===== config.mk =====
export PLATFORM = ihp-sg13g2
export DESIGN_NAME = mld_7_4_serial_encoder
export DESIGN_NICKNAME = d
export VERILOG_FILES = /design/src/rtl/mld_7_4_pkg.sv /design/src/rtl/cyclic_parity_lfsr_3.sv /design/src/rtl/mld_7_4_serial_encoder.sv
export SDC_FILE = /design/constraint.sdc
export NUM_CORES = 1
export LEC_CHECK = 0
export BUFFER_PORTS_ARGS = -buffer_cell sg13g2_buf_4
export CAP_MARGIN = 10
export CORE_AREA = 20 20 83 86
export CTS_BUF_LIST = sg13g2_buf_2 sg13g2_buf_4 sg13g2_buf_8
export DETAILED_ROUTE_END_ITERATION = 10
export DIE_AREA = 0 0 103 106
export PLACE_DENSITY_LB_ADDON = 0.2
export SYNTH_ARGS = -nofsm -noshare
export SYNTH_HDL_FRONTEND = slang
export SYNTH_SLANG_ARGS = --single-unit

===== constraint.sdc =====
create_clock -name clk -period 0.95 [get_ports clk]
set_input_delay 0.1425 -clock clk [delete_from_list [all_inputs] [get_ports clk]]
set_output_delay 0.1425 -clock clk [all_outputs]
set_load 0.005 [all_outputs]

===== src/rtl/mld_7_4_pkg.sv =====
// Shared constants and types for the (7,4) cyclic serial encoder.
//   N, K, P     : code length, message length, parity length
//   G_POLY      : generator g(x) = 1 + x + x^3, bit i = coefficient of x^i
//   GAP_CNT_W   : width of the shared frame/gap counter (covers 0..15)
//   enc_state_e : encoder FSM states
package mld_7_4_pkg;

    localparam int unsigned N         = 7;
    localparam int unsigned K         = 4;
    localparam int unsigned P         = 3;
    localparam logic [3:0]  G_POLY    = 4'b1011;
    localparam int unsigned GAP_CNT_W = 4;

    typedef enum logic [1:0] {
        IDLE,
        MSG,
        PARITY,
        GAP
    } enc_state_e;

endpackage


===== src/rtl/cyclic_parity_lfsr_3.sv =====
// Three-stage division register for g(x) = 1 + x + x^3.
// Ports:
//   clk, reset  : clock, synchronous active-high reset
//   clear       : start a new codeword (register treated as 000 this cycle)
//   shift_in_en : divide by one more message bit (din)
//   out_en      : shift the remainder left by one to unload the next parity bit
//   din         : message bit being divided in
//   parity_bit  : current top stage r2 (next parity bit to emit)
module cyclic_parity_lfsr_3
    import mld_7_4_pkg::*;
(
    input  logic clk,
    input  logic reset,
    input  logic clear,
    input  logic shift_in_en,
    input  logic out_en,
    input  logic din,
    output logic parity_bit
);

    logic [P-1:0] r_q;
    logic [P-1:0] r_d;
    logic [P-1:0] base;
    logic         fb;

    always_comb begin
        // clear and shift_in_en may arrive together on the accept cycle:
        // the first message bit is divided into an already-cleared register.
        base = clear ? '0 : r_q;
        r_d  = base;
        fb   = din ^ base[P-1];
        if (shift_in_en) begin
            r_d = {base[1] ^ (fb & G_POLY[2]),
                   base[0] ^ (fb & G_POLY[1]),
                   fb & G_POLY[0]};
        end else if (out_en) begin
            r_d = {base[P-2:0], 1'b0};
        end
    end

    always_ff @(posedge clk) begin
        if (reset) begin
            r_q <= '0;
        end else begin
            r_q <= r_d;
        end
    end

    assign parity_bit = r_q[P-1];

endmodule


===== src/rtl/mld_7_4_serial_encoder.sv =====
// Systematic (7,4) cyclic encoder, g(x) = 1 + x + x^3, serial MSB-first output.
// Accepts a 4-bit message on a valid/ready handshake, emits c6..c0
// (m3,m2,m1,m0,p2,p1,p0) with load high, then GAP_CYCLES idle cycles.
// Ports:
//   clk, reset  : clock, synchronous active-high reset
//   msg_in      : message m3..m0, latched at accept
//   msg_valid   : message offered
//   msg_ready   : encoder idle and able to accept
//   bit_stream  : registered serial codeword bit
//   load        : high while bit_stream carries a codeword bit
//   frame_start : one-cycle pulse coincident with c6
//   busy        : FSM not in IDLE
// Optional build macro MLD_ENCODER_ERROR_INJECT_EN adds inject_en / inject_pos
// (sampled at accept) to invert emitted bit c[inject_pos]; 7 injects nothing.
module mld_7_4_serial_encoder
    import mld_7_4_pkg::*;
#(
    parameter int unsigned GAP_CYCLES = 7
) (
    input  logic         clk,
    input  logic         reset,
    input  logic [K-1:0] msg_in,
    input  logic         msg_valid,
`ifdef MLD_ENCODER_ERROR_INJECT_EN
    input  logic         inject_en,
    input  logic [2:0]   inject_pos,
`endif
    output logic         msg_ready,
    output logic         bit_stream,
    output logic         load,
    output logic         frame_start,
    output logic         busy
);

    localparam logic [GAP_CNT_W-1:0] GAP_LAST =
        GAP_CNT_W'((GAP_CYCLES == 0) ? 0 : GAP_CYCLES - 1);

    enc_state_e           state_q, state_d;
    logic [GAP_CNT_W-1:0] cnt_q, cnt_d;
    logic [K-1:0]         msg_q, msg_d;
    logic                 bit_q, bit_d;
    logic                 load_q, load_d;
    logic                 fs_q, fs_d;

    logic                 lfsr_clear, lfsr_shift_in, lfsr_out_en, lfsr_din;
    logic                 parity_bit;
    logic                 raw_bit;
    logic [2:0]           idx;
    logic                 flip;

`ifdef MLD_ENCODER_ERROR_INJECT_EN
    logic                 inj_en_q, inj_en_d;
    logic [2:0]           inj_pos_q, inj_pos_d;
`endif

    cyclic_parity_lfsr_3 u_lfsr (
        .clk         (clk),
        .reset       (reset),
        .clear       (lfsr_clear),
        .shift_in_en (lfsr_shift_in),
        .out_en      (lfsr_out_en),
        .din         (lfsr_din),
        .parity_bit  (parity_bit)
    );

    // Outputs are registered, so each branch computes the bit that will be
    // on bit_stream next cycle; the LFSR absorbs a message bit on the same
    // edge that registers it, leaving the full remainder ready for p2.
    always_comb begin
        state_d       = state_q;
        cnt_d         = cnt_q;
        msg_d         = msg_q;
        raw_bit       = 1'b0;
        load_d        = 1'b0;
        fs_d          = 1'b0;
        idx           = '0;
        lfsr_clear    = 1'b0;
        lfsr_shift_in = 1'b0;
        lfsr_out_en   = 1'b0;
        lfsr_din      = 1'b0;
`ifdef MLD_ENCODER_ERROR_INJECT_EN
        inj_en_d      = inj_en_q;
        inj_pos_d     = inj_pos_q;
`endif
        unique case (state_q)
            IDLE: begin
                if (msg_valid) begin
                    state_d       = MSG;
                    cnt_d         = '0;
                    msg_d         = msg_in;
                    raw_bit       = msg_in[K-1];
                    load_d        = 1'b1;
                    fs_d          = 1'b1;
                    idx           = 3'(N - 1);
                    lfsr_clear    = 1'b1;
                    lfsr_shift_in = 1'b1;
                    lfsr_din      = msg_in[K-1];
`ifdef MLD_ENCODER_ERROR_INJECT_EN
                    inj_en_d      = inject_en;
                    inj_pos_d     = inject_pos;
`endif
                end
            end
            MSG: begin
                load_d = 1'b1;
                if (cnt_q == GAP_CNT_W'(K - 1)) begin
                    state_d     = PARITY;
                    cnt_d       = '0;
                    raw_bit     = parity_bit;
                    idx         = 3'(P - 1);
                    lfsr_out_en = 1'b1;
                end else begin
                    cnt_d         = cnt_q + 1'b1;
                    msg_d         = {msg_q[K-2:0], 1'b0};
                    raw_bit       = msg_q[K-2];
                    idx           = 3'(N - 2) - cnt_q[2:0];
                    lfsr_shift_in = 1'b1;
                    lfsr_din      = msg_q[K-2];
                end
            end
            PARITY: begin
                if (cnt_q == GAP_CNT_W'(P - 1)) begin
                    cnt_d   = '0;
                    state_d = (GAP_CYCLES == 0) ? IDLE : GAP;
                end else begin
                    cnt_d       = cnt_q + 1'b1;
                    load_d      = 1'b1;
                    raw_bit     = parity_bit;
                    idx         = 3'(P - 2) - cnt_q[2:0];
                    lfsr_out_en = 1'b1;
                end
            end
            GAP: begin
                if (cnt_q == GAP_LAST) begin
                    cnt_d   = '0;
                    state_d = IDLE;
                end else begin
                    cnt_d = cnt_q + 1'b1;
                end
            end
            default: begin
                state_d = IDLE;
                cnt_d   = '0;
            end
        endcase

`ifdef MLD_ENCODER_ERROR_INJECT_EN
        flip = load_d && inj_en_d && (inj_pos_d == idx);
`else
        flip = 1'b0;
`endif
        bit_d = raw_bit ^ flip;
    end

    always_ff @(posedge clk) begin
        if (reset) begin
            state_q   <= IDLE;
            cnt_q     <= '0;
            msg_q     <= '0;
            bit_q     <= 1'b0;
            load_q    <= 1'b0;
            fs_q      <= 1'b0;
`ifdef MLD_ENCODER_ERROR_INJECT_EN
            inj_en_q  <= 1'b0;
            inj_pos_q <= '0;
`endif
        end else begin
            state_q   <= state_d;
            cnt_q     <= cnt_d;
            msg_q     <= msg_d;
            bit_q     <= bit_d;
            load_q    <= load_d;
            fs_q      <= fs_d;
`ifdef MLD_ENCODER_ERROR_INJECT_EN
            inj_en_q  <= inj_en_d;
            inj_pos_q <= inj_pos_d;
`endif
        end
    end

    assign msg_ready   = !reset && (state_q == IDLE);
    assign busy        = (state_q != IDLE);
    assign bit_stream  = bit_q;
    assign load        = load_q;
    assign frame_start = fs_q;

endmodule


# Word-level counts from Yosys, hierarchy flattened
# Index checks and enable logic that the tools add are counted.
dict set report word_totals {
  ff_bits 15
  input_bits 7
  output_inout_bits 5
}
dict set report classes {
  add_sub_neg 1
  n_eq_ne 11
  mux 30
  bitwise 2
  reduce_logical 7
}
# op n
set op_table {}
lappend op_table {{4-bit two-way mux} 4}
lappend op_table {{4-bit case mux with 4 select lines} 1}
lappend op_table {{3-bit two-way mux} 5}
lappend op_table {{2-bit != test, second input constant} 5}
lappend op_table {{1-bit two-way mux} 9}
lappend op_table {{4-bit by 2-bit == test with 1-bit output, second input constant} 2}
lappend op_table {{2-bit two-way mux} 4}
lappend op_table {{2-bit case mux with 4 select lines} 1}
lappend op_table {{1-bit case mux with 2 select lines} 3}
lappend op_table {{1-bit case mux with 3 select lines} 2}
lappend op_table {{3-bit case mux with 2 select lines} 1}
lappend op_table {{4-bit by 1-bit adder with 4-bit output, second input constant} 1}
lappend op_table {{2-bit == test, second input constant} 2}
lappend op_table {{4-bit by 3-bit == test with 1-bit output, second input constant} 1}
lappend op_table {{4-bit AND reduction} 1}
lappend op_table {{2-bit nonzero test} 2}
lappend op_table {{3-bit AND reduction} 1}
lappend op_table {{2-bit by 1-bit == test with 1-bit output, second input constant} 1}
lappend op_table {{2-bit logical NOT} 1}
lappend op_table {{1-bit XOR} 2}
lappend op_table {{1-bit logical AND} 1}
lappend op_table {{1-bit logical NOT} 1}

# Logic depth before layout (Yosys ltp)
# Gate-level depths: netlist (run 1).
dict set report depth {
  word_depth 6
  mapped_depth 6
}

# Hierarchy
# From an unflattened synthesis (run 1), not the netlist that was laid out.
dict set report unflattened {
  cells_unflattened 109
  hier_area_um2 1718.2
}
# mod instances cells_each area_each_um2 seq_area_each_um2
set by_module_without_submodules {}
lappend by_module_without_submodules {mld_7_4_serial_encoder 1 89 1388.0 587.9}
lappend by_module_without_submodules {cyclic_parity_lfsr_3 1 20 330.2 147.0}

# Least setup slack after synthesis (run 1)
# No wires, ideal clock.
dict set report synth_timing {
  path_type {reg-to-reg}
  start {register state_q[1]}
  end {register u_lfsr.r_q[1]}
  t_arrival_ps 774
  required_time_ps 828
  setup_slack_ps 54
  stages_incl_launch_ff 7
  n_path_buf 1
  synth_period_minus_slack_ps 896
  cell_sequence {dfrbpq_1 -> nor2_2 -> and2_1 -> buf_8 -> a221oi_1 -> a21o_1 -> a21oi_2}
}
dict set report synth_between {
  elab_chain_cells 6
  word_cells_on_any_way 12
}
# element line_no
set synth_lines {}
lappend synth_lines {{from (decl)} mld_7_4_serial_encoder.sv:38} ;# enc_state_e state_q, state_d;
lappend synth_lines {{from (signal assigned)} mld_7_4_serial_encoder.sv:168} ;# state_q <= state_d;
lappend synth_lines {{2-bit logical NOT} mld_7_4_serial_encoder.sv:85} ;# unique case (state_q)
lappend synth_lines {{1-bit two-way mux} --}
lappend synth_lines {{3-bit two-way mux} cyclic_parity_lfsr_3.sv:29} ;# base = clear ? '0 : r_q;
lappend synth_lines {{1-bit XOR} cyclic_parity_lfsr_3.sv:31} ;# fb = din ^ base[P-1];
lappend synth_lines {{1-bit XOR} cyclic_parity_lfsr_3.sv:34} ;# base[0] ^ (fb & G_POLY[1]),
lappend synth_lines {{3-bit two-way mux (*)} cyclic_parity_lfsr_3.sv:32} ;# if (shift_in_en) begin
lappend synth_lines {{to (signal assigned)} cyclic_parity_lfsr_3.sv:45} ;# r_q <= r_d;
lappend synth_lines {{to (decl)} cyclic_parity_lfsr_3.sv:21} ;# logic [P-1:0] r_q;
# Every way passes the cells marked *; elsewhere a longest branch is shown, timed or not.
# A chain may end at the register's enable or synchronous reset.

# Worst setup path in the final report (run 1)
dict set report layout_timing {
  start {register cnt_q[0]}
  end {register u_lfsr.r_q[1]}
}
dict set report layout_between {
  elab_chain_cells 6
  word_cells_on_any_way 13
}
# element line_no
set layout_lines {}
lappend layout_lines {{from (decl)} mld_7_4_serial_encoder.sv:39} ;# logic [GAP_CNT_W-1:0] cnt_q, cnt_d;
lappend layout_lines {{from (signal assigned)} mld_7_4_serial_encoder.sv:169} ;# cnt_q <= cnt_d;
lappend layout_lines {{4-bit by 2-bit == test with 1-bit output} mld_7_4_serial_encoder.sv:106} ;# if (cnt_q == GAP_CNT_W'(K - 1)) begin
lappend layout_lines {{1-bit two-way mux} mld_7_4_serial_encoder.sv:106}
lappend layout_lines {{1-bit case mux with 2 select lines} mld_7_4_serial_encoder.sv:85}
lappend layout_lines {{1-bit XOR} cyclic_parity_lfsr_3.sv:31}
lappend layout_lines {{1-bit XOR} cyclic_parity_lfsr_3.sv:34}
lappend layout_lines {{3-bit two-way mux (*)} cyclic_parity_lfsr_3.sv:32}
# Marks and branches as above.

==> results of run 1 <==
through the flow:
step / setup WS [ps] / cells
after floorplan: 54.1 / 123
after global placement: 19.3 / 142
after detailed placement: 3.66 / 142
after CTS: 11.8 / 149
after global routing: -16.1 / 149
final: 48.0 / 149
layout make-up:
class | count | area, um2 | share of cell area, %
clock buffers | 5 | 45.4 | 2.24
clock inverters | 1 | 5.44 | 0.269
inverters | 6 | 32.7 | 1.61
multi-input cells | 83 | 816 | 40.4
flip-flops and latches | 15 | 746 | 36.9
tie cells | 15 | 109 | 5.38
repair buffers | 24 | 269 | 13.3
layer usage:
metal | up-vias | track usage [%] | wire length (um)
Metal5 | - | 0 | 0
Metal4 | 0 | 0 | 55
Metal3 | 8 | 6.65 | 1350
Metal2 | 363 | 10.2 | 1530
Metal1 | 450 | - | -
logic make-up (layout without fill, tap and decap cells):
| logic type | Yosys count | after routing |
|---|---|---|
| DFF | 15 | 15 |
| other | 1 | 15 |
| xor gates and xnor gates | 3 | 3 |
| AOI/OAI and AO/OA | 30 | 30 |
| buffers and inverters | 10 | 36 |
| muxes | 3 | 3 |
| and+or+nand+nor | 47 | 47 |
flip-flops by register name (all words and copies together) (netlist names):
register / cells
cnt_q: 4
msg_q: 3
u_lfsr.r_q: 3
state_q: 2
bit_stream: 1
frame_start: 1
load: 1
critical path, stage by stage, from the launching register on:
cell	delay [ps]
sg13g2_dfrbpq_2	230
sg13g2_and2_1	140
sg13g2_a21oi_2	100
sg13g2_a221oi_1	150
sg13g2_a21o_1	110
sg13g2_a21oi_2	50
power groups by stage:
stage | Clock (mW) | Combinational (mW) | Sequential [mW]
5_1_grt | 0.286 | 0.221 | 0.923
2_1_floorplan | 0 | 0.132 | 0.925
4_1_cts | 0.261 | 0.190 | 0.919
6_report | 0.250 | 0.198 | 0.922
3_3_place_gp | 0 | 0.183 | 0.929
3_5_place_dp | 0 | 0.186 | 0.930
timing repair:
item / 4_1_cts / 5_1_grt
cloned: 0 / 0
hold buffers: 0 / 0
pin swaps: 1 / 3
resized for setup: 2 / 12
setup buffers: 1 / 1
endpoints found under the setup margin: 3 / 11
worst paths after layout:
path / slack [ps] / startpoint / end / cells after the start
max reg2reg: 50 / cnt_q[0] / u_lfsr.r_q[1] / 5
max: 50 / cnt_q[0] / u_lfsr.r_q[1] / 5
min reg2reg: 310 / msg_q[0] / msg_q[0] / 2
min: 110 / reset / state_q[1] / 2
layout by cell type, fill, tap and decap left out:
cell,count
sg13g2_nor2_1,16
sg13g2_tiehi,15
sg13g2_a21oi_1,12
sg13g2_buf_4,12
sg13g2_nand2_1,9
sg13g2_dfrbpq_1,9
sg13g2_buf_2,9
sg13g2_o21ai_1,8
sg13g2_buf_1,8
sg13g2_inv_1,7
sg13g2_dfrbpq_2,6
sg13g2_and2_1,4
sg13g2_nand3_1,4
sg13g2_mux2_1,3
sg13g2_nand2b_1,3
sg13g2_a22oi_1,3
sg13g2_nand4_1,3
sg13g2_a21oi_2,3
sg13g2_nor2_2,2
sg13g2_a21o_1,2
sg13g2_nor3_1,2
sg13g2_xnor2_1,2
sg13g2_a221oi_1,2
sg13g2_nand2b_2,1
sg13g2_nor2b_2,1
sg13g2_nor3_2,1
sg13g2_nor2b_1,1
sg13g2_xor2_1,1
==> flow_summary_export.csv, run 1 <==
group,metric,value,unit
outcome,outcome,"finished, final reports clean",
cts,htree_levels,2,
final_layout,n_fill_cell,222,
floorplanning,row_count,16,
grt,grt_start_max_net_pins,9,
yosys,yosysUniqueCellTypes,26,
yosys,yosys-top-cells-count,"17 x sg13g2_nor2_1, 15 x sg13g2_dfrbpq_1, 12 x sg13g2_a21oi_1",
grt,gr-total-overflow,0,
floorplanning,chipHeight,106,um
route,vias,821,
grt,grt_first_pass_wirelength,4800,um
yosys,synth_largest_type_area_fraction,44.5,%
place,buffer_ports.inserted,11,
route,avgRoutedWirePerCell,19.7,um
floorplanning,top_level_ports,12,
final_layout,final_cell_area,2020,um2
route,antenna_left,0,
power_and_ir_drop,powerDensity,677,nW/um2
yosys,synth_area,1650,um2
final_layout,area.growth.synth_to_final,22.5,%
yosys,synth_seq_area_share,44.5,%
route,drc_errors,0,
power_and_ir_drop,switchingPower,0.265,mW
power_and_ir_drop,swShare,19.3,%
yosys,synthesis.yosys.warnings,1,
power_and_ir_drop,irDropWorstVdd,4450,uV
setup_path,element_type_at_the_critical_path_end,"flop",
timing,finalHoldWorstSlack,111,ps
place,place.gp.congestion,0.494,
yosys,post_synth_mux_area_share,3.30,%
timing,setup_total_negative_slack,0,ps
yosys,post_synthesis_compound_gate_area_fraction,18.9,%
grt,number_of_global_route_vias_before_repair,828,
setup_path,start_kind,"flop",
power_and_ir_drop,cellInternalPower,1.11,mW
timing,fmaxAchievable,1110,MHz
power_and_ir_drop,clkPwrFrac,18.2,%
grt,initial_antenna_violation_count,0,
setup_path,critical_path_class,"reg2reg",
final_layout,post_route_cells_drive_above_1_share,23.5,%
power_and_ir_drop,cellLeakagePower,118,nW
timing,hold_viol,0,
floorplanning,design.die.area,10900,um2
place,dp_hpwl,2310,um
yosys,syn-mean-instance-area,15.1,um2
power_and_ir_drop,p_total,1.37,mW
grt,grt_use_total,4.07,%
cts,tritoncts.num_buffers,5,
cts,clkLatencyLatePin,190,ps
cts,clk_root_buffer_cell,"sg13g2_buf_2",
setup_path,crit_path_max_fanout,6,
timing,setup_viol,0,
cts,clock_tree.buffer_depth,2,
timing,relSlewSlack,93.0,%
power_and_ir_drop,seq_power_share,67.3,%
floorplanning,width_of_the_chip,103,um
route,dr.pass1.iters,4,
cts,cts.reportedPaths.clkPinSlew,60,ps
power_and_ir_drop,comb_power_share,14.5,%
yosys,synth-simple-area-share,24.0,%
final_layout,antennaDiodeCount,0,
timing,maxSlewViolCount,0,
place,dpl-instance-area,1930,um2
route,post_drt_via_cell_ratio,5.51,
job,timing.max_cap.violations,0,
timing,post_route_fraction_of_the_period_consumed_by_the_critical_path,94.9,%
route,detailedRoute.firstIterationViolations,56,
yosys,synth.largest_area_cell,"sg13g2_dfrbpq_1",
yosys,post_synth_inst_count,109,
hold_path,hold_path.class,"in2reg",
timing,rsz0062_at_grt,"true",
yosys,yosys-top-cells-area,"sg13g2_dfrbpq_1 45%, sg13g2_nor2_1 7.5%, sg13g2_a21oi_1 6.6%",
yosys,synth_seq_cells,15,
yosys,synth_xor_xnor_area_share,2.64,%
cts,numClockSinks,15,
route,postRouteWirelength,2930,um
final_layout,utilization,53.6,%
floorplanning,core,3770,um2
yosys,synth_top_flop_cell,"sg13g2_dfrbpq_1",
cts,cts_tree,"built",
floorplanning,tap_cells,0,
yosys,synth.most_common_cell,"sg13g2_nor2_1",
timing,fanout_violations,0,
final_layout,nNetsFinal,157,
setup_path,worstPathArrival,960,ps
timing,period_minus_slack,902,ps
yosys,largest_family_of_logic_cells_by_synthesized_area,"simple AND/OR/NAND/NOR gates",
timing,clock-skew-final,13.8,ps
setup_path,worst-endpoint-required,1010,ps
floorplanning,initial_utilization,43.8,%
timing,worst-slew-pin-transition,175,ps
No activity file was read; power rests on OpenSTA's default activity.
==> run 2, diff against run 1 <==
--- a/config.mk
+++ b/config.mk
@@ -7,10 +7,12 @@
 export LEC_CHECK = 0
 export BUFFER_PORTS_ARGS = -buffer_cell sg13g2_buf_4
 export CAP_MARGIN = 10
-export CORE_AREA = 20 20 83 86
+export CELL_PAD_IN_SITES_DETAIL_PLACEMENT = 0
+export CELL_PAD_IN_SITES_GLOBAL_PLACEMENT = 1
+export CORE_AREA = 20 20 84 87
 export CTS_BUF_LIST = sg13g2_buf_2 sg13g2_buf_4 sg13g2_buf_8
 export DETAILED_ROUTE_END_ITERATION = 10
-export DIE_AREA = 0 0 103 106
+export DIE_AREA = 0 0 104 107
 export PLACE_DENSITY_LB_ADDON = 0.2
 export SYNTH_ARGS = -nofsm -noshare
 export SYNTH_HDL_FRONTEND = slang
==> constraint.sdc (replaced) <==
create_clock -name clk -period 0.8 [get_ports clk]
set_input_delay 0.12 -clock clk [delete_from_list [all_inputs] [get_ports clk]]
set_output_delay 0.12 -clock clk [all_outputs]
set_load 0.005 [all_outputs]
==> flow_summary_export.csv, run 2 (synthesis results as in run 1) <==
group,metric,value,unit
outcome,outcome,"finished, violations left",
outcome,violations,"negative setup slack",
timing,setup_viol,16,
timing,worst-slew-pin-transition,122,ps
setup_path,worstSetupPathDepth,6,
grt,grt_use_total,4.46,%
timing,fanout_violations,0,
cts,clock_tree.buffer_depth,2,
timing,maxSlewViolCount,0,
timing,clock-skew-final,6.40,ps
floorplanning,row_count,17,
timing,period_minus_slack,905,ps
setup_path,crit_path_max_fanout,4,
final_layout,register_with_the_most_flip_flops,"cnt_q",
grt,initial_antenna_violation_count,0,
grt,number_of_global_route_vias_before_repair,926,
timing,setup_total_negative_slack,-997,ps
route,detailedRoute.firstIterationViolations,28,
route,dr.pass1.iters,4,
floorplanning,initial_utilization,40.2,%
setup_path,worst_path_dominant_cell_family,"simple AND/OR/NAND/NOR gates",
route,avgRoutedWirePerCell,18.4,um
floorplanning,design.die.area,11100,um2
power_and_ir_drop,cellLeakagePower,116,nW
setup_path,worst_path_largest_cell_delay,210,ps
grt,grt_start_max_net_pins,8,
setup_path,setup.reg_to_reg.worst_slack,-110,ps
final_layout,most_frequent_cells_in_the_layout,"28 x sg13g2_buf_1, 20 x sg13g2_buf_2, 15 x sg13g2_tiehi, 12 x sg13g2_nor2_1, 10 x sg13g2_buf_4",
hold_path,hold_path.class,"in2reg",
route,wl_metal2,2030,um
route,antenna_left,0,
final_layout,final_cell_count_no_fill,185,
final_layout,n_fill_cell,226,
cts,htree_levels,2,
setup_path,worst-endpoint-required,860,ps
floorplanning,core,4100,um2
route,vias,953,
place,place.gp.congestion,0.499,
setup_path,critical_path_capture_point,"state_q[1]",
cts,clkLatencyLatePin,180,ps
setup_path,start_kind,"flop",
route,post_drt_via_cell_ratio,5.15,
setup_path,cp_bufs_invs,1,
cts,cts.reportedPaths.clkPinSlew,50,ps
cts,tritoncts.num_buffers,5,
setup_path,r2r_cells,6,
setup_path,critical_path_class,"reg2reg",
setup_path,worst_setup_path_startpoint,"cnt_q[1]",
timing,worst_slack,-105,ps
timing,relSlewSlack,95.1,%
setup_path,critPathSlowestCell,"sg13g2_dfrbpq_2",
place,buffer_ports.inserted,11,
setup_path,rr_endpoint,"state_q[1]",
place,numPlacedInstances,167,
route,metal3_layer_wire_length_in_the_routed_design,1300,um
final_layout,antennaDiodeCount,0,
cts,clk_root_buffer_cell,"sg13g2_buf_2",
route,routed-wl-metal4,82,um
grt,gr-total-overflow,0,
floorplanning,top_level_ports,12,
setup_path,worstPathArrival,960,ps
final_layout,area.growth.synth_to_final,51.2,%
power_and_ir_drop,irDropWorstVdd,7730,uV
power_and_ir_drop,powerDensity,700,nW/um2
timing,fmaxAchievable,1100,MHz
job,timing.max_cap.violations,0,
final_layout,nNetsFinal,193,
floorplanning,chipHeight,107,um
setup_path,timing.rr.start,"cnt_q[1]",
final_layout,layout.cells.most_common,"sg13g2_buf_1",
setup_path,path_cells,"nor2b_2 > buf_2 > nand2_2 > o21ai_1 > a22oi_1 > nor2_1",
final_layout,post_route_cells_drive_above_1_share,38.9,%
grt,grt_first_pass_wirelength,5360,um
place,dp_hpwl,2480,um
timing,hold_viol,0,
power_and_ir_drop,p_total,1.75,mW
cts,cts_tree,"built",
floorplanning,tap_cells,0,
cts,postCtsHoldBufs,0,
setup_path,element_type_at_the_critical_path_end,"flop",
final_layout,largest_reg_flops,4,
timing,rsz0062_at_grt,"true",
final_layout,utilization,60.9,%
final_layout,reg.largest.list,"cnt_q (4), msg_q (3), u_lfsr.r_q (3)",
route,postRouteWirelength,3410,um
floorplanning,width_of_the_chip,104,um
route,drc_errors,0,
timing,post_route_fraction_of_the_period_consumed_by_the_critical_path,113,%
cts,numClockSinks,15,
run 2: cell count changes in the layout (fill, tap and decap cells not counted), sizes merged:
| cell | before | now |
|---|---|---|
| buf | 29 | 65 |
run 2: worst min-delay path by stage:
stage / startpoint / endpoint / slack, ps / cells past startpoint
final: reset / msg_q[2] / 80 / 2
after floorplan: reset / msg_q[1] / 180 / 1
after CTS: reset / msg_q[0] / 80 / 2
after detailed placement: reset / msg_q[0] / 280 / 2
after global placement: reset / msg_q[0] / 270 / 2
after global routing: reset / msg_q[2] / 70 / 2
run 2: layer usage:
layer / global-route usage (%) / share of wire, % / vias to the layer above
Metal3: 5.98 / 38 / 18
Metal2: 13.0 / 59 / 414
Metal1: - / - / 521
Metal4: 0 / 2.4 / 0
Metal5: 0 / 0 / -
run 2: where the power goes:
part           switching [mW]  internal [mW]
sequential             0.0184           1.07
clock                   0.160          0.127
combinational           0.170          0.200
run 2: stage by stage:
stage | hold WS (ps) | setup WS, ps | instance area (um2)
2_1_floorplan | 179 | -56.3 | 1770
3_3_place_gp | 272 | -62.1 | 2130
3_5_place_dp | 277 | -107 | 2130
4_1_cts | 79.0 | -101 | 2360
5_1_grt | 66.3 | -182 | 2500
6_report | 84.4 | -105 | 2500
run 2: worst register-to-register path, delay by kind of cell (launching register included):
kind	cells	stage delay, ps
compound gates	2	210
buf+inv	1	110
flops	1	210
simple gates	3	250
run 2: cell type report:
cell class | instances | area, um2 | area share, %
multi-input combinational | 83 | 904 | 36.2
sequential | 15 | 746 | 29.9
timing repair buffer | 60 | 650 | 26.0
tie | 15 | 109 | 4.36
clock buffer | 5 | 45.4 | 1.82
inverter | 6 | 38.1 | 1.53
clock inverter | 1 | 5.44 | 0.218
run 2: timing repair:
action	in CTS	in global routing
pin swaps	13	16
resized for setup	21	27
endpoints found under the setup margin	15	17
setup buffers	10	3
==> run 3, diff against run 2 <==
--- a/config.mk
+++ b/config.mk
@@ -9,10 +9,10 @@
 export CAP_MARGIN = 10
 export CELL_PAD_IN_SITES_DETAIL_PLACEMENT = 0
 export CELL_PAD_IN_SITES_GLOBAL_PLACEMENT = 1
-export CORE_AREA = 20 20 84 87
+export CORE_AREA = 20 20 83 86
 export CTS_BUF_LIST = sg13g2_buf_2 sg13g2_buf_4 sg13g2_buf_8
 export DETAILED_ROUTE_END_ITERATION = 10
-export DIE_AREA = 0 0 104 107
+export DIE_AREA = 0 0 103 106
 export PLACE_DENSITY_LB_ADDON = 0.2
 export SYNTH_ARGS = -nofsm -noshare
 export SYNTH_HDL_FRONTEND = slang
==> constraint.sdc (replaced) <==
create_clock -name clk -period 0.95 [get_ports clk]
set_input_delay 0.1425 -clock clk [delete_from_list [all_inputs] [get_ports clk]]
set_output_delay 0.1425 -clock clk [all_outputs]
set_load 0.005 [all_outputs]
==> flow_summary_export.csv, run 3 (synthesis results as in run 1) <==
group,metric,value,unit
floorplanning,core,3770,um2
route,vias,872,
timing,post_route_fraction_of_the_period_consumed_by_the_critical_path,99.5,%
floorplanning,design.die.area,10900,um2
route,detailedRoute.firstIterationViolations,45,
power_and_ir_drop,powerDensity,642,nW/um2
timing,maxSlewViolCount,0,
setup_path,start_kind,"flop",
timing,worst_slack,5.20,ps
setup_path,crit_path_max_fanout,6,
cts,cts_tree,"built",
route,wl_metal2,1760,um
power_and_ir_drop,irDropWorstVdd,6540,uV
final_layout,register_with_the_most_flip_flops,"cnt_q",
power_and_ir_drop,cellLeakagePower,110,nW
floorplanning,tap_cells,0,
grt,initial_antenna_violation_count,0,
floorplanning,initial_utilization,43.8,%
outcome,outcome,"finished, final reports clean",
floorplanning,row_count,16,
timing,worst-slew-pin-transition,192,ps
job,timing.max_cap.violations,0,
setup_path,critPathSlowestCell,"sg13g2_dfrbpq_1",
route,avgRoutedWirePerCell,19.6,um
timing,rsz0062_at_grt,"true",
route,routed-wl-metal4,89,um
final_layout,utilization,58.3,%
route,drc_errors,0,
final_layout,antennaDiodeCount,0,
cts,clk_root_buffer_cell,"sg13g2_buf_2",
final_layout,area.growth.synth_to_final,33.3,%
final_layout,largest_reg_flops,4,
cts,cts.reportedPaths.clkPinSlew,50,ps
timing,relSlewSlack,92.4,%
place,dp_hpwl,2310,um
grt,grt_use_total,4.39,%
floorplanning,chipHeight,106,um
final_layout,most_frequent_cells_in_the_layout,"17 x sg13g2_buf_1, 15 x sg13g2_tiehi, 13 x sg13g2_nor2_1, 12 x sg13g2_buf_2",
timing,hold_viol,0,
place,buffer_ports.inserted,11,
cts,clkLatencyLatePin,180,ps
timing,fanout_violations,0,
final_layout,reg.largest.list,"cnt_q (4), msg_q (3), u_lfsr.r_q (3)",
cts,tritoncts.num_buffers,5,
timing,fmaxAchievable,1060,MHz
final_layout,post_route_cells_drive_above_1_share,30.9,%
hold_path,hold_path.class,"in2reg",
timing,setup_total_negative_slack,0,ps
route,postRouteWirelength,3170,um
floorplanning,width_of_the_chip,103,um
place,place.gp.congestion,0.483,
grt,number_of_global_route_vias_before_repair,890,
setup_path,path_cells,"nand2b_1 > o21ai_1 > nand3_1 > a21o_1 > a21oi_2",
floorplanning,top_level_ports,12,
timing,period_minus_slack,945,ps
setup_path,cp_bufs_invs,0,
setup_path,worstPathArrival,1000,ps
route,metal3_layer_wire_length_in_the_routed_design,1320,um
setup_path,element_type_at_the_critical_path_end,"flop",
grt,grt_start_max_net_pins,9,
setup_path,critical_path_class,"reg2reg",
route,top_layer_used_by_detailed_routing,"Metal4",
final_layout,layout.cells.most_common,"sg13g2_buf_1",
grt,grt_first_pass_wirelength,5130,um
route,antenna_left,0,
route,post_drt_via_cell_ratio,5.38,
cts,numClockSinks,15,
cts,clock_tree.buffer_depth,2,
place,place_worst_setup_slack,8.32,ps
grt,gr-total-overflow,0,
cts,htree_levels,2,
setup_path,worst_path_dominant_cell_family,"compound AO/OA/AOI/OAI gates",
setup_path,worst_path_largest_cell_delay,240,ps
power_and_ir_drop,p_total,1.41,mW
timing,setup_viol,0,
timing,clock-skew-final,7.21,ps
route,dr.pass1.iters,4,
setup_path,worst-endpoint-required,1010,ps
final_layout,nNetsFinal,170,
[run 3: cell type report]
type                       instances  area [um2]
fill                             215        1570
inverter                           6        38.1
timing repair buffer              37         394
multi-input combinational         83         867
clock buffer                       5        45.4
tie                               15         109
clock inverter                     1        5.44
sequential                        15         742
[run 3: what timing repair did]
| item | 4_1_cts | 5_1_grt |
|---|---|---|
| endpoints found under the hold margin | 0 | 0 |
| hold buffers | 0 | 0 |
| setup buffers | 6 | 3 |
| pin swaps | 1 | 8 |
| gates resized for setup | 5 | 24 |
| setup endpoints to repair | 5 | 15 |
[run 3: routing by layer]
layer / up-vias / GRT usage (%)
Metal3: 20 / 6.85
Metal1: 477 / -
Metal4: 0 / 0
Metal2: 375 / 11.4
Metal5: - / 0
[run 3: where the power goes]
| group | internal, mW | switching, mW |
|---|---|---|
| combinational | 0.118 | 0.121 |
| clock | 0.107 | 0.146 |
| sequential | 0.902 | 0.0178 |
[run 3: path summary, 6_finish.rpt]
path              slack, ps     start  depth (start not counted)            end
setup / recovery          5  cnt_q[3]                          5  u_lfsr.r_q[1]
hold / removal          100     reset                          2       cnt_q[3]
setup reg to reg          5  cnt_q[3]                          5  u_lfsr.r_q[1]
hold reg to reg         320  msg_q[0]                          2       msg_q[0]
[run 3: metrics by stage]
step                hold slack (ps)  instance area [um2]  cells
CTS                            95.6                 2080    160
global route                   90.7                 2200    162
global placement                294                 1970    148
floorplan                       201                 1750    123
detailed placement              294                 1970    148
finish                          102                 2200    162
